--- config.mk ---
export PLATFORM = asap7
export DESIGN_NAME = uart_mmio
export DESIGN_NICKNAME = d
export VERILOG_FILES = /design/src/rtl/uart_mmio.sv
export SDC_FILE = /design/constraint.sdc
export NUM_CORES = 1
export LEC_CHECK = 0
export ABC_AREA = 0
export CAP_MARGIN = 0
export CORE_MARGIN = 2.5
export CORE_UTILIZATION = 58
export CORNER = BC
export CTS_CLUSTER_DIAMETER = 30
export DETAILED_ROUTE_END_ITERATION = 10
export DONT_BUFFER_PORTS = 1
export GPL_TIMING_DRIVEN = 0
export PLACE_DENSITY_LB_ADDON = 0.05
export SLEW_MARGIN = 5
export SYNTH_ARGS = -nofsm -noshare
export SYNTH_HDL_FRONTEND = slang
export SYNTH_SLANG_ARGS = --single-unit
--- constraint.sdc ---
# times in ps, capacitances in fF
create_clock -name clk -period 220 [get_ports clk]
set_clock_uncertainty 20 [all_clocks]
set_input_delay 22 -clock clk [delete_from_list [all_inputs] [get_ports clk]]
set_output_delay 22 -clock clk [all_outputs]
set_load 0.5 [all_outputs]
--- src/rtl/uart_mmio.sv ---
// uart_mmio: memory-mapped 8N1 UART with STATUS/DATA/CTRL/BAUD registers and a programmable bit period
module uart_mmio #(
  parameter logic [15:0] DEFAULT_BAUD = 16'd868,
  parameter logic [27:0] UART_BASE_ADDRESS = 28'h1600000
) (
  input  logic        clk,
  input  logic        rst,
  input  logic [31:0] addr,
  input  logic [31:0] wdata,
  input  logic        wr_en,
  input  logic        rd_en,
  output logic [31:0] rdata,
  output logic        tx,
  input  logic        rx
);
  typedef enum logic [1:0] {IDLE, START, DATA, STOP} state_t;
  state_t tx_state, rx_state;
  logic tx_en, rx_en, tx_full, rx_valid, rx_overrun, rx_frame_err;
  logic [15:0] baud, per, half, tx_cnt, rx_cnt;
  logic [7:0] tx_hold, tx_shift, rx_shift, rx_byte;
  logic [2:0] tx_bit, rx_bit;
  logic [1:0] rx_sync;
  logic rx_prev, sel, st_wr, dat_wr, ctl_wr, bd_wr, dat_rd, rx_end, rx_ok, rx_bad, rx_store, unused_bits;
  assign sel = addr[31:4] == UART_BASE_ADDRESS;
  assign st_wr = sel && wr_en && addr[3:0] == 4'h0;
  assign dat_wr = sel && wr_en && addr[3:0] == 4'h4;
  assign ctl_wr = sel && wr_en && addr[3:0] == 4'h8;
  assign bd_wr = sel && wr_en && addr[3:0] == 4'hC;
  assign dat_rd = sel && rd_en && addr[3:0] == 4'h4;
  assign unused_bits = ^wdata[31:16];
  assign per = baud < 16'd2 ? 16'd2 : baud;
  assign half = {1'b0, per[15:1]} - 16'd1;
  assign rx_end = rx_en && rx_state == STOP && rx_cnt == 16'd0;
  assign rx_ok = rx_end && rx_sync[1];
  assign rx_bad = rx_end && !rx_sync[1];
  assign rx_store = rx_ok && (!rx_valid || dat_rd);
  assign rdata = !sel ? 32'd0 :
                 addr[3:0] == 4'h0 ? {27'd0, rx_frame_err, rx_overrun, rx_valid, tx_full, tx_state != IDLE} :
                 addr[3:0] == 4'h4 ? {24'd0, rx_byte} :
                 addr[3:0] == 4'h8 ? {30'd0, rx_en, tx_en} :
                 addr[3:0] == 4'hC ? {16'd0, baud} : 32'd0;
  // A pending byte leaves STOP straight into START so back-to-back frames have no gap
  always_ff @(posedge clk) begin
    if (rst) begin
      tx_state <= IDLE;
      tx <= 1'b1;
      tx_full <= 1'b0;
      tx_hold <= '0;
      tx_shift <= '0;
      tx_cnt <= '0;
      tx_bit <= '0;
    end else begin
      if (dat_wr && tx_en && !tx_full) begin
        tx_hold <= wdata[7:0];
        tx_full <= 1'b1;
      end
      case (tx_state)
        START:
          if (tx_cnt != 16'd0) tx_cnt <= tx_cnt - 16'd1;
          else begin
            tx_state <= DATA;
            tx_cnt <= per - 16'd1;
            tx_bit <= '0;
            tx <= tx_shift[0];
          end
        DATA:
          if (tx_cnt != 16'd0) tx_cnt <= tx_cnt - 16'd1;
          else begin
            tx_cnt <= per - 16'd1;
            tx_bit <= tx_bit + 3'd1;
            tx_shift <= tx_shift >> 1;
            tx <= tx_bit == 3'd7 ? 1'b1 : tx_shift[1];
            tx_state <= tx_bit == 3'd7 ? STOP : DATA;
          end
        default:
          if (tx_state == STOP && tx_cnt != 16'd0) tx_cnt <= tx_cnt - 16'd1;
          else if (tx_full) begin
            tx_shift <= tx_hold;
            tx_full <= 1'b0;
            tx_state <= START;
            tx_cnt <= per - 16'd1;
            tx <= 1'b0;
          end else tx_state <= IDLE;
      endcase
    end
  end
  always_ff @(posedge clk) begin
    if (rst) begin
      rx_sync <= 2'b11;
      rx_prev <= 1'b1;
      rx_state <= IDLE;
      rx_cnt <= '0;
      rx_bit <= '0;
      rx_shift <= '0;
    end else if (!rx_en) begin
      rx_sync <= 2'b11;
      rx_prev <= 1'b1;
      rx_state <= IDLE;
    end else begin
      rx_sync <= {rx_sync[0], rx};
      rx_prev <= rx_sync[1];
      case (rx_state)
        IDLE:
          if (rx_prev && !rx_sync[1]) begin
            rx_state <= START;
            rx_cnt <= half;
          end
        START:
          if (rx_cnt != 16'd0) rx_cnt <= rx_cnt - 16'd1;
          else begin
            rx_state <= rx_sync[1] ? IDLE : DATA;
            rx_cnt <= per - 16'd1;
            rx_bit <= '0;
          end
        DATA:
          if (rx_cnt != 16'd0) rx_cnt <= rx_cnt - 16'd1;
          else begin
            rx_shift <= {rx_sync[1], rx_shift[7:1]};
            rx_cnt <= per - 16'd1;
            rx_bit <= rx_bit + 3'd1;
            rx_state <= rx_bit == 3'd7 ? STOP : DATA;
          end
        default:
          if (rx_cnt != 16'd0) rx_cnt <= rx_cnt - 16'd1;
          else rx_state <= IDLE;
      endcase
    end
  end
  // Hardware set of a flag takes priority over a same-cycle software clear
  always_ff @(posedge clk) begin
    if (rst) begin
      tx_en <= 1'b0;
      rx_en <= 1'b0;
      baud <= DEFAULT_BAUD;
      rx_byte <= '0;
      rx_valid <= 1'b0;
      rx_overrun <= 1'b0;
      rx_frame_err <= 1'b0;
    end else begin
      if (ctl_wr) {rx_en, tx_en} <= wdata[1:0];
      if (bd_wr) baud <= wdata[15:0];
      if (rx_store) rx_byte <= rx_shift;
      rx_valid <= rx_ok || (rx_valid && !dat_rd);
      rx_overrun <= (rx_ok && rx_valid && !dat_rd) || (rx_overrun && !(st_wr && wdata[3]));
      rx_frame_err <= rx_bad || (rx_frame_err && !(st_wr && wdata[4]));
    end
  end
endmodule

==> flow_metrics.tcl, run 1 <==
set metrics [dict create \
    place.gp.congestion 0.597 \
    setup_viol 62 \
    fin_crit_ps 248 \
    worst-setup-path-type "reg -> reg" \
    drc 0 \
    synthCells 791 \
    dr.pass1.iters 4 \
    grt_max_degree 19 \
    endpoint_kind "flop" \
    first_global_vias 7749 \
    ios 102 \
    max_freq_mhz 4040 \
    r2r_start "baud[4]" \
    path_delay_family "simple AND/OR/NAND/NOR gates" \
    path_buf_inv 3 \
    vdd_drop_max_uv 5390 \
    cts_tree "built" \
    rows 47 \
    fin_nets 1062 \
    critical-path-max-stage-delay_ps 43 \
    syn_avg_cell_area_um2 0.123 \
    viasPerCell 7.92 \
    synth_flop_cell "DFFHQNx1" \
    hold_path_class "in -> reg" \
    die_y_um 17.9 \
    cts_max_path_buffers 2 \
    design.die.area_um2 321 \
    async_flop_share_pct 0 \
    violations "setup timing" \
    root_buffer "BUFx4" \
    clkSinkCount 100 \
    clkTransAtPathRegs_ps 26 \
    path_max_fanout 5 \
    fp.dieW_um 17.9 \
    layout-drive-gt1-share_pct 48.4 \
    holdPathStages 5 \
    portBuffers 0 \
    wl_mm 2.81 \
    clk_latency_ps 53 \
    area_growth_pct 27.0 \
    synth_area_um2 96.9 \
    cp_slowest_cell "DFFHQNx1" \
    critPathLaunchType "flop" \
    relSlewSlack_pct 79.0 \
    fin_ws_ps -27.6 \
    synth-seq-cells 100 \
    final_antenna_net_count 0 \
    cts_buffers 9 \
    rsz0062_at_grt "true" \
    vias 8647 \
    setup-tns-final_ps -990 \
    fillers 786 \
    maxCapViolCount 0 \
    worstMarginPinSlew_ps 67.1 \
    drt_iter0_markers 334 \
    path_cells "BUFx6f, AND4x2, AND4x2, BUFx3, BUFx6f, OR4x1, XNOR2x2, AO22x2, OA211x2" \
    reg2reg_slack_ps -28 \
    grt-ovfl-total 0 \
    outcome "complete, but fails checks" \
    globalRouteTotalUtil_pct 10.1 \
    initial_core_util_pct 59.4 \
    r2r_end "rx_cnt[9]" \
    required_ps 252 \
    wl_per_cell_um 2.57 \
    dp_hpwl_mm 1.89 \
    critPathArrivalTime_ps 279 \
    maxSlewViolCount 0 \
    clkPwrFrac_pct 41.0 \
    yosysUniqueCellTypes 41 \
    total_power_mw 1.28 \
    switching_power_mw 0.317 \
    swShare_pct 24.8 \
    p_comb_share_pct 5.8 \
    core_area_um2 163 \
    synth_warnings 1 \
    grt_pass1_wl_mm 4.17 \
    p_leak_nw 98.9 \
    hold_viol_final 0 \
    intPower_mw 0.960 \
    htree_levels 3 \
    yosysSeqAreaShare_pct 30.1 \
    holdPathEnd "rx_cnt[8]" \
    pwr_density_cell_nw_per_um2 10400 \
    hp-start "rst" \
    n_antenna_cell 0 \
    min_period_over_period_pct 113 \
    power_frac_seq_pct 53.2 \
    r2r.worst_path.cells 9 \
]
==> registers in the layout (all words and copies together) (netlist names), 2 cells and up <==
register	flops
baud	16
rx_bit	3
rx_byte	8
rx_cnt	16
rx_shift	8
rx_state	2
rx_sync	2
tx_bit	3
tx_cnt	16
tx_hold	8
tx_shift	8
tx_state	2
==> final cells by class <==
class,instances,area (µm²),share of cell area (%)
multi-input combinational,566,62.5,50.8
sequential,100,29.3,23.8
timing repair buffer,184,15.7,12.7
buffer,68,7.20,5.85
tap,94,2.74,2.23
inverter,48,2.14,1.74
clock buffer,12,1.87,1.52
clock inverter,4,0.919,0.746
tie,16,0.700,0.568
==> layout by cell type, fill, tap and decap left out, drive strengths merged, types with 2 or more instances in the layout <==
| cell | instances |
|---|---|
| BUF | 264 |
| DFFHQN | 100 |
| NAND2 | 97 |
| AO21 | 66 |
| OA211 | 53 |
| INV | 50 |
| NOR2 | 42 |
| OA21 | 32 |
| AND4 | 31 |
| AND3 | 29 |
| AND2 | 28 |
| OR3 | 24 |
| AOI21 | 19 |
| XNOR2 | 19 |
| TIELO | 16 |
| OR2 | 16 |
| OR4 | 15 |
| AND5 | 15 |
| OAI21 | 13 |
| AO32 | 12 |
| AOI211 | 9 |
| OR5 | 8 |
| XOR2 | 7 |
| AO221 | 6 |
| NOR3 | 5 |
| AO22 | 5 |
| AOI22 | 3 |
| AOI221 | 3 |
| OAI22 | 2 |
| OA222 | 2 |
| CKINVDC | 2 |
==> routing by layer <==
layer	track usage, %	up-vias	wire [µm]
M7	0	-	0
M6	0	0	7
M5	1.46	4	49
M4	5.54	59	445
M3	20.7	734	1370
M2	21.3	4638	932
M1	-	3212	-
==> power by group through the flow <==
stage	Combinational [mW]	Sequential, mW	Clock, mW
3_5_place_dp	0.0436	0.708	0
6_report	0.0746	0.679	0.523
5_1_grt	0.0774	0.680	0.541
3_3_place_gp	0.0433	0.708	0
2_1_floorplan	0.0365	0.708	0
4_1_cts	0.0720	0.679	0.523
==> how the worst max path moves through the flow <==
stage	depth (start not counted)	slack, ps	endpoint	start
2_1_floorplan	9	-29	tx_shift[0]	tx_cnt[0]
6_report	9	-28	rx_cnt[9]	baud[4]
5_1_grt	8	-30	rx_cnt[13]	baud[4]
3_3_place_gp	8	-44	rx_cnt[13]	baud[11]
3_5_place_dp	8	-44	rx_cnt[13]	baud[11]
4_1_cts	8	-25	rx_cnt[13]	baud[2]
==> worst register-to-register path: stages (launching register included) <==
cell and delay (ps):
DFFHQNx1 43, BUFx6f 15, AND4x2 26, AND4x2 33
BUFx3 19, BUFx6f 13, OR4x1 13, XNOR2x2 25
AO22x2 19, OA211x2 22
==> through the flow <==
step	instances	hold slack, ps	util [%]	worst slack (ps)	area (µm²)
5_1_grt	1092	1.15	75.5	-30.1	123
2_1_floorplan	806	10.4	-	-29.1	100
3_3_place_gp	900	10.7	63.1	-44.4	103
3_5_place_dp	900	11.1	63.1	-44.5	103
6_report	1092	1.45	75.5	-27.6	123
4_1_cts	1076	0.128	74.0	-25.3	121
==> cells in the mapped netlist (5+ instances only) <==
cell      number  area share [%]
AO22x1         5            0.68
AND5x1        13             1.6
XNOR2x2       18             3.0
DFFHQNx1     100              30
OAI21x1       13             1.6
OA21x2        32             3.4
AND2x2        27             2.4
NOR3x1         5            0.83
OR3x1         24             2.2
XOR2x2         7             1.2
OR5x1          8            0.96
AO21x1        66             6.0
AOI211x1       9             1.6
OR2x2         16             1.4
OR4x1         15             1.6
AND3x1        29             2.6
NAND2x1       97             8.8
AND4x1        31             3.3
AO221x1        6            0.90
INVx1         48             2.2
AO32x1        12             1.4
BUFx2         62             4.7
BUFx3         12             1.1
OA211x2       53             6.4
AOI21x1       19             2.3
NOR2x1        42             3.8
==> logic make-up (layout without fill, tap and decap cells) <==
| family | after synthesis | in the layout | share of synthesized area (%) |
|---|---|---|---|
| buf+inv | 124 | 316 | 8.33 |
| xor+xnor | 26 | 26 | 4.32 |
| simple gates | 311 | 311 | 30.3 |
| compound gates | 229 | 229 | 26.9 |
| flops | 100 | 100 | 30.1 |
| other cells | 1 | 16 | 0.0451 |
==> timing repair <==
item,4_1_cts,5_1_grt
resized for setup,60,27
hold buffers,88,0
setup endpoints to repair,75,77
setup buffers,66,24
pin swaps,41,28
hold endpoints to repair,54,0
gates cloned,6,0
Power figures use the tool's default switching activity.
==> run 2: changes to the inputs <==
Settings changed: GPL_TIMING_DRIVEN 0 to 1.
==> run 2 against run 1 <==
The flow finishes with violations (hold timing, setup timing). Non-clock buffer count increased by 59. Count of clock-buffer cells in the layout fell by 1. Power shrank 6.3%. Cell area is 3.7% higher. Worst setup slack improved by 8.8 ps. Combinational power fell by 33%. Final cell count is 5.7% higher. Maximum frequency increased by 3.7%. Highest routed layer unchanged.
==> flow_metrics.tcl, run 2 (synthesis results as in run 1) <==
set metrics [dict create \
    layout-drive-gt1-share_pct 50.6 \
    wl_m2_um 950 \
    critPathLaunchType "flop" \
    maxSlewViolCount 0 \
    holdPathStages 1 \
    drt_iter0_markers 244 \
    ctsHoldBuffers 139 \
    portBuffers 0 \
    wl_mm 2.81 \
    setup_viol 65 \
    final_antenna_net_count 0 \
    n_antenna_cell 0 \
    wl_m4_um 427 \
    clk_latency_ps 52 \
    reg_top3 "baud (16), rx_cnt (16), tx_cnt (16)" \
    cts_max_path_buffers 2 \
    rows 47 \
    grt-ovfl-total 0 \
    design.die.area_um2 321 \
    globalRouteTotalUtil_pct 10.1 \
    fin_ws_ps -18.9 \
    viasPerCell 7.74 \
    core_area_um2 163 \
    root_buffer "BUFx4" \
    critPathArrivalTime_ps 257 \
    required_ps 238 \
    endpoint_kind "flop" \
    clkTransAtPathRegs_ps 25 \
    grt_pass1_wl_mm 4.22 \
    area_growth_pct 31.7 \
    pwr_density_cell_nw_per_um2 9370 \
    initial_core_util_pct 59.4 \
    clkSinkCount 100 \
    finalInstanceArea_um2 128 \
    place.gp.congestion 0.608 \
    outcome "complete, but fails checks" \
    min_period_over_period_pct 109 \
    path_max_fanout 8 \
    r2r.worst_path.cells 8 \
    fp.dieW_um 17.9 \
    p_leak_nw 105 \
    maxCapViolCount 0 \
    max_freq_mhz 4190 \
    die_y_um 17.9 \
    cts_buffers 9 \
    ios 102 \
    first_global_vias 8122 \
    placed_cell_area_um2 109 \
    violations "hold timing, setup timing" \
    htree_levels 3 \
    grt_max_degree 48 \
    layout_commonest_cell "BUFx2" \
    worstMarginPinSlew_ps 71.2 \
    cts_tree "built" \
    pre_cts_ws_ps -31.4 \
    worst-setup-path-type "reg -> reg" \
    drc 0 \
    relSlewSlack_pct 77.8 \
    hold_path_class "in -> reg" \
    wl_per_cell_um 2.43 \
    vdd_drop_max_uv 6420 \
    fin_crit_ps 239 \
    hold_viol_final 20 \
    routed-wl-m3_mm 1.37 \
    dr.pass1.iters 4 \
    fin_nets 1124 \
    holdWs_ps -54.4 \
    rsz0062_at_grt "true" \
    vias 8930 \
    layout_common_cells "BUFx2, BUFx3, DFFHQNx1" \
    dp_hpwl_mm 1.86 \
]
[run 2: changes by cell type in the layout (fill, tap and decap cells not counted), sizes merged]
cell / delta
CKINVDC: -1
BUF: +58
AO22: +1
INV: +2
AOI22: +1
AND4: +1
[run 2: stage by stage]
step           power (mW)  setup TNS (ps)  util, %  instances
2_1_floorplan       0.744           -1136        -        806
3_3_place_gp        0.731            -968     67.1        968
3_5_place_dp        0.731           -1130     67.1        968
4_1_cts              1.19            -417     76.8       1144
5_1_grt              1.22            -922     78.3       1154
6_report             1.20            -727     78.3       1154
[run 2: what timing repair did]
item	4_1_cts	5_1_grt
cloned	6	0
resized for setup	32	28
endpoints found under the setup margin	69	71
endpoints found under the hold margin	65	20
pin swaps	36	44
setup buffers	16	10
[run 2: path summary, 6_finish.rpt]
kind / startpoint / end / slack, ps
setup / recovery: tx_cnt[4] / tx_cnt[15] / -19
hold / removal: rst / rx_cnt[13] / -54
setup reg to reg: tx_cnt[4] / tx_cnt[15] / -19
hold reg to reg: rx_sync[0] / rx_sync[1] / 22
[run 2: per-layer routing]
| metal | GRT usage [%] | vias up | share of wire, % |
|---|---|---|---|
| M7 | 0 | - | 0 |
| M6 | 0 | 0 | 0.11 |
| M5 | 1.83 | 2 | 2.0 |
| M4 | 5.10 | 72 | 15 |
| M3 | 20.4 | 736 | 49 |
| M2 | 21.7 | 4779 | 34 |
| M1 | - | 3341 | - |
[run 2: power by group]
group	total (mW)	leakage, nW	switching [mW]	internal, mW
combinational	0.0503	87.5	0.0247	0.0255
clock	0.467	1.69	0.278	0.189
sequential	0.679	16.2	0.000000781	0.679
[run 2: area by class of cell]
class / instances / area (µm²)
inverter: 48 / 2.11
sequential: 100 / 29.2
timing repair buffer: 311 / 27.5
tap: 94 / 2.74
clock inverter: 5 / 0.816
multi-input combinational: 569 / 63.2
fill: 737 / 35.4
clock buffer: 11 / 1.43
tie: 16 / 0.700
[run 2: critical path, cell delays in order (launching register included)]
cell      delay, ps
DFFHQNx1         44
AND5x2           32
AND4x1           27
BUFx6f           17
AO21x2           21
BUFx6f           17
NAND2x2          11
OR3x1            24
AOI21x1           8
==> run 3: changes to the inputs <==
Settings changed: CELL_PAD_IN_SITES_DETAIL_PLACEMENT set to 1, CELL_PAD_IN_SITES_GLOBAL_PLACEMENT set to 1, CORE_UTILIZATION 58 to 39, PLACE_DENSITY set to 0.72, PLACE_DENSITY_LB_ADDON 0.05 to not set.
==> run 3 against run 2 <==
Register-to-register slack improved by 2 ps. The flow finishes with violations (setup timing). Routed wire length rose by 12%. Final cell count increased by 2.5%. Flip-flop and latch count is the same. Worst setup slack better by 1.7 ps. Hold slack gained 58 ps. Clock power shrank 11%. Die area grew 34%. Sequential power about the same.
==> flow_metrics.tcl, run 3 (synthesis results as in run 1) <==
set metrics [dict create \
    outcome "complete, but fails checks" \
    violations "setup timing" \
    clkSinkCount 100 \
    intPower_mw 0.836 \
    portBuffers 0 \
    dp_hpwl_mm 2.13 \
    layout_common_cells "BUFx3, BUFx2, DFFHQNx1" \
    placed_cell_area_um2 110 \
    first_global_vias 8556 \
    fp.dieW_um 20.8 \
    root_buffer "BUFx4" \
    max_freq_mhz 4220 \
    switching_power_mw 0.315 \
    wl_per_cell_um 2.66 \
    place_inst 992 \
    critPathLaunchType "flop" \
    dr.pass1.iters 4 \
    power_frac_seq_pct 59.0 \
    rsz0062_at_grt "true" \
    path_max_fanout 4 \
    maxCapViolCount 0 \
    drt_iter0_markers 239 \
    setup_viol 68 \
    p_comb_share_pct 4.9 \
    critPathArrivalTime_ps 258 \
    rows 57 \
    die_y_um 20.8 \
    clkPwrFrac_pct 36.0 \
    fin_nets 1133 \
    holdWs_ps 3.99 \
    clk_latency_ps 53 \
    clkTransAtPathRegs_ps 25 \
    hold_path_class "in -> reg" \
    maxSlewViolCount 0 \
    worst-setup-path-type "reg -> reg" \
    design.die.area_um2 431 \
    grt-ovfl-total 0 \
    cts_buffers 9 \
    fillers 1673 \
    pwr_density_cell_nw_per_um2 8950 \
    path_cells "AND5x2, AND4x2, BUFx6f, BUFx6f, AND3x4, XOR2x2, OA21x2, AOI211x1" \
    finalInstanceArea_um2 129 \
    reg_top3 "baud (16), rx_cnt (16), tx_cnt (16)" \
    n_antenna_cell 0 \
    cts_tree "built" \
    ios 102 \
    place.gp.congestion 0.578 \
    critical-path-max-stage-delay_ps 44 \
    fin_crit_ps 237 \
    min_period_over_period_pct 108 \
    wl_mm 3.15 \
    drc 0 \
    fin_ws_ps -17.1 \
    vias 8903 \
    globalRouteTotalUtil_pct 8.39 \
    setup-tns-final_ps -654 \
    layout-drive-gt1-share_pct 51.3 \
    hold_viol_final 0 \
    area_growth_pct 32.7 \
    viasPerCell 7.53 \
    endpoint_kind "flop" \
    required_ps 241 \
    final_util_pct 53.2 \
    cts_max_path_buffers 2 \
    htree_levels 3 \
    worstMarginPinSlew_ps 93.8 \
    cp_slowest_cell "DFFHQNx1" \
    cpMostUsedCell "BUFx6f" \
    seq_area_um2 29.2 \
    final_antenna_net_count 0 \
    layout_commonest_cell "BUFx3" \
    p_leak_nw 107 \
    core_area_um2 242 \
    relSlewSlack_pct 70.7 \
    multiInputGateArea_um2 62.8 \
    instances_no_fill 1183 \
    grt_max_degree 73 \
    vdd_drop_max_uv 3580 \
    grt_pass1_wl_mm 4.69 \
    initial_core_util_pct 40.1 \
    swShare_pct 27.4 \
]
-- run 3: changes by cell type in the layout (fill, tap and decap cells not counted), moves of 2 or more --
cell	change
BUFx3	+14
AND2x2	-4
AND2x4	+4
BUFx2	-3
AND4x1	-2
BUFx4f	-2
BUFx6f	+2
INVx5	+2
-- run 3: per-layer routing --
| layer | global-route usage (%) | wire, µm | share of wire (%) | vias up |
|---|---|---|---|---|
| M2 | 16.5 | 1040 | 33 | 4948 |
| M1 | - | - | - | 3353 |
| M6 | 0 | 3 | 0.095 | 0 |
| M3 | 18.6 | 1660 | 53 | 536 |
| M5 | 1.51 | 68 | 2.2 | 2 |
| M7 | 0 | 0 | 0 | - |
| M4 | 3.67 | 370 | 12 | 64 |
-- run 3: worst max-delay path: cells and delay by family (launching register included) --
family                    cells  cell delay (ps)
AOI/OAI and AO/OA             2               26
buffers and inverters         2               29
DFF                           1               44
xor gates and xnor gates      1               19
and+or+nand+nor               3               85
-- run 3: power by group through the flow --
stage	clock network [mW]	logic (mW)	registers, mW
CTS	0.409	0.0549	0.679
finish	0.415	0.0568	0.679
detailed placement	0	0.0230	0.708
global route	0.431	0.0595	0.680
floorplan	0	0.0365	0.708
global placement	0	0.0228	0.708
-- run 3: final cells by class --
type / count / share of cell area [%]
clock buffer: 10 / 0.771
tap: 114 / 2.58
clock inverter: 6 / 0.703
timing repair buffer: 322 / 22.2
tie: 16 / 0.544
sequential: 100 / 22.7
multi-input combinational: 567 / 48.8
inverter: 48 / 1.67
-- run 3: final timing paths --
check | slack [ps] | to | cells past startpoint | from
min | 4 | rx_valid | 4 | addr[13]
max reg2reg | -17 | tx_cnt[14] | 8 | tx_cnt[3]
min reg2reg | 24 | rx_sync[1] | 2 | rx_sync[0]
max | -17 | tx_cnt[14] | 8 | tx_cnt[3]
-- run 3: metrics by stage --
step,worst slack (ps),total power [mW]
after floorplan,-29.1,0.744
after global placement,-31.0,0.731
after detailed placement,-34.6,0.731
after CTS,-15.5,1.14
after global routing,-20.4,1.17
final,-17.1,1.15
-- run 3: repair_timing --
action,in CTS,in global routing
hold buffers,136,0
pin swaps,53,35
cloned,5,0
setup buffers,22,13
setup endpoints to repair,69,78
endpoints found under the hold margin,63,0
gates resized for setup,49,17
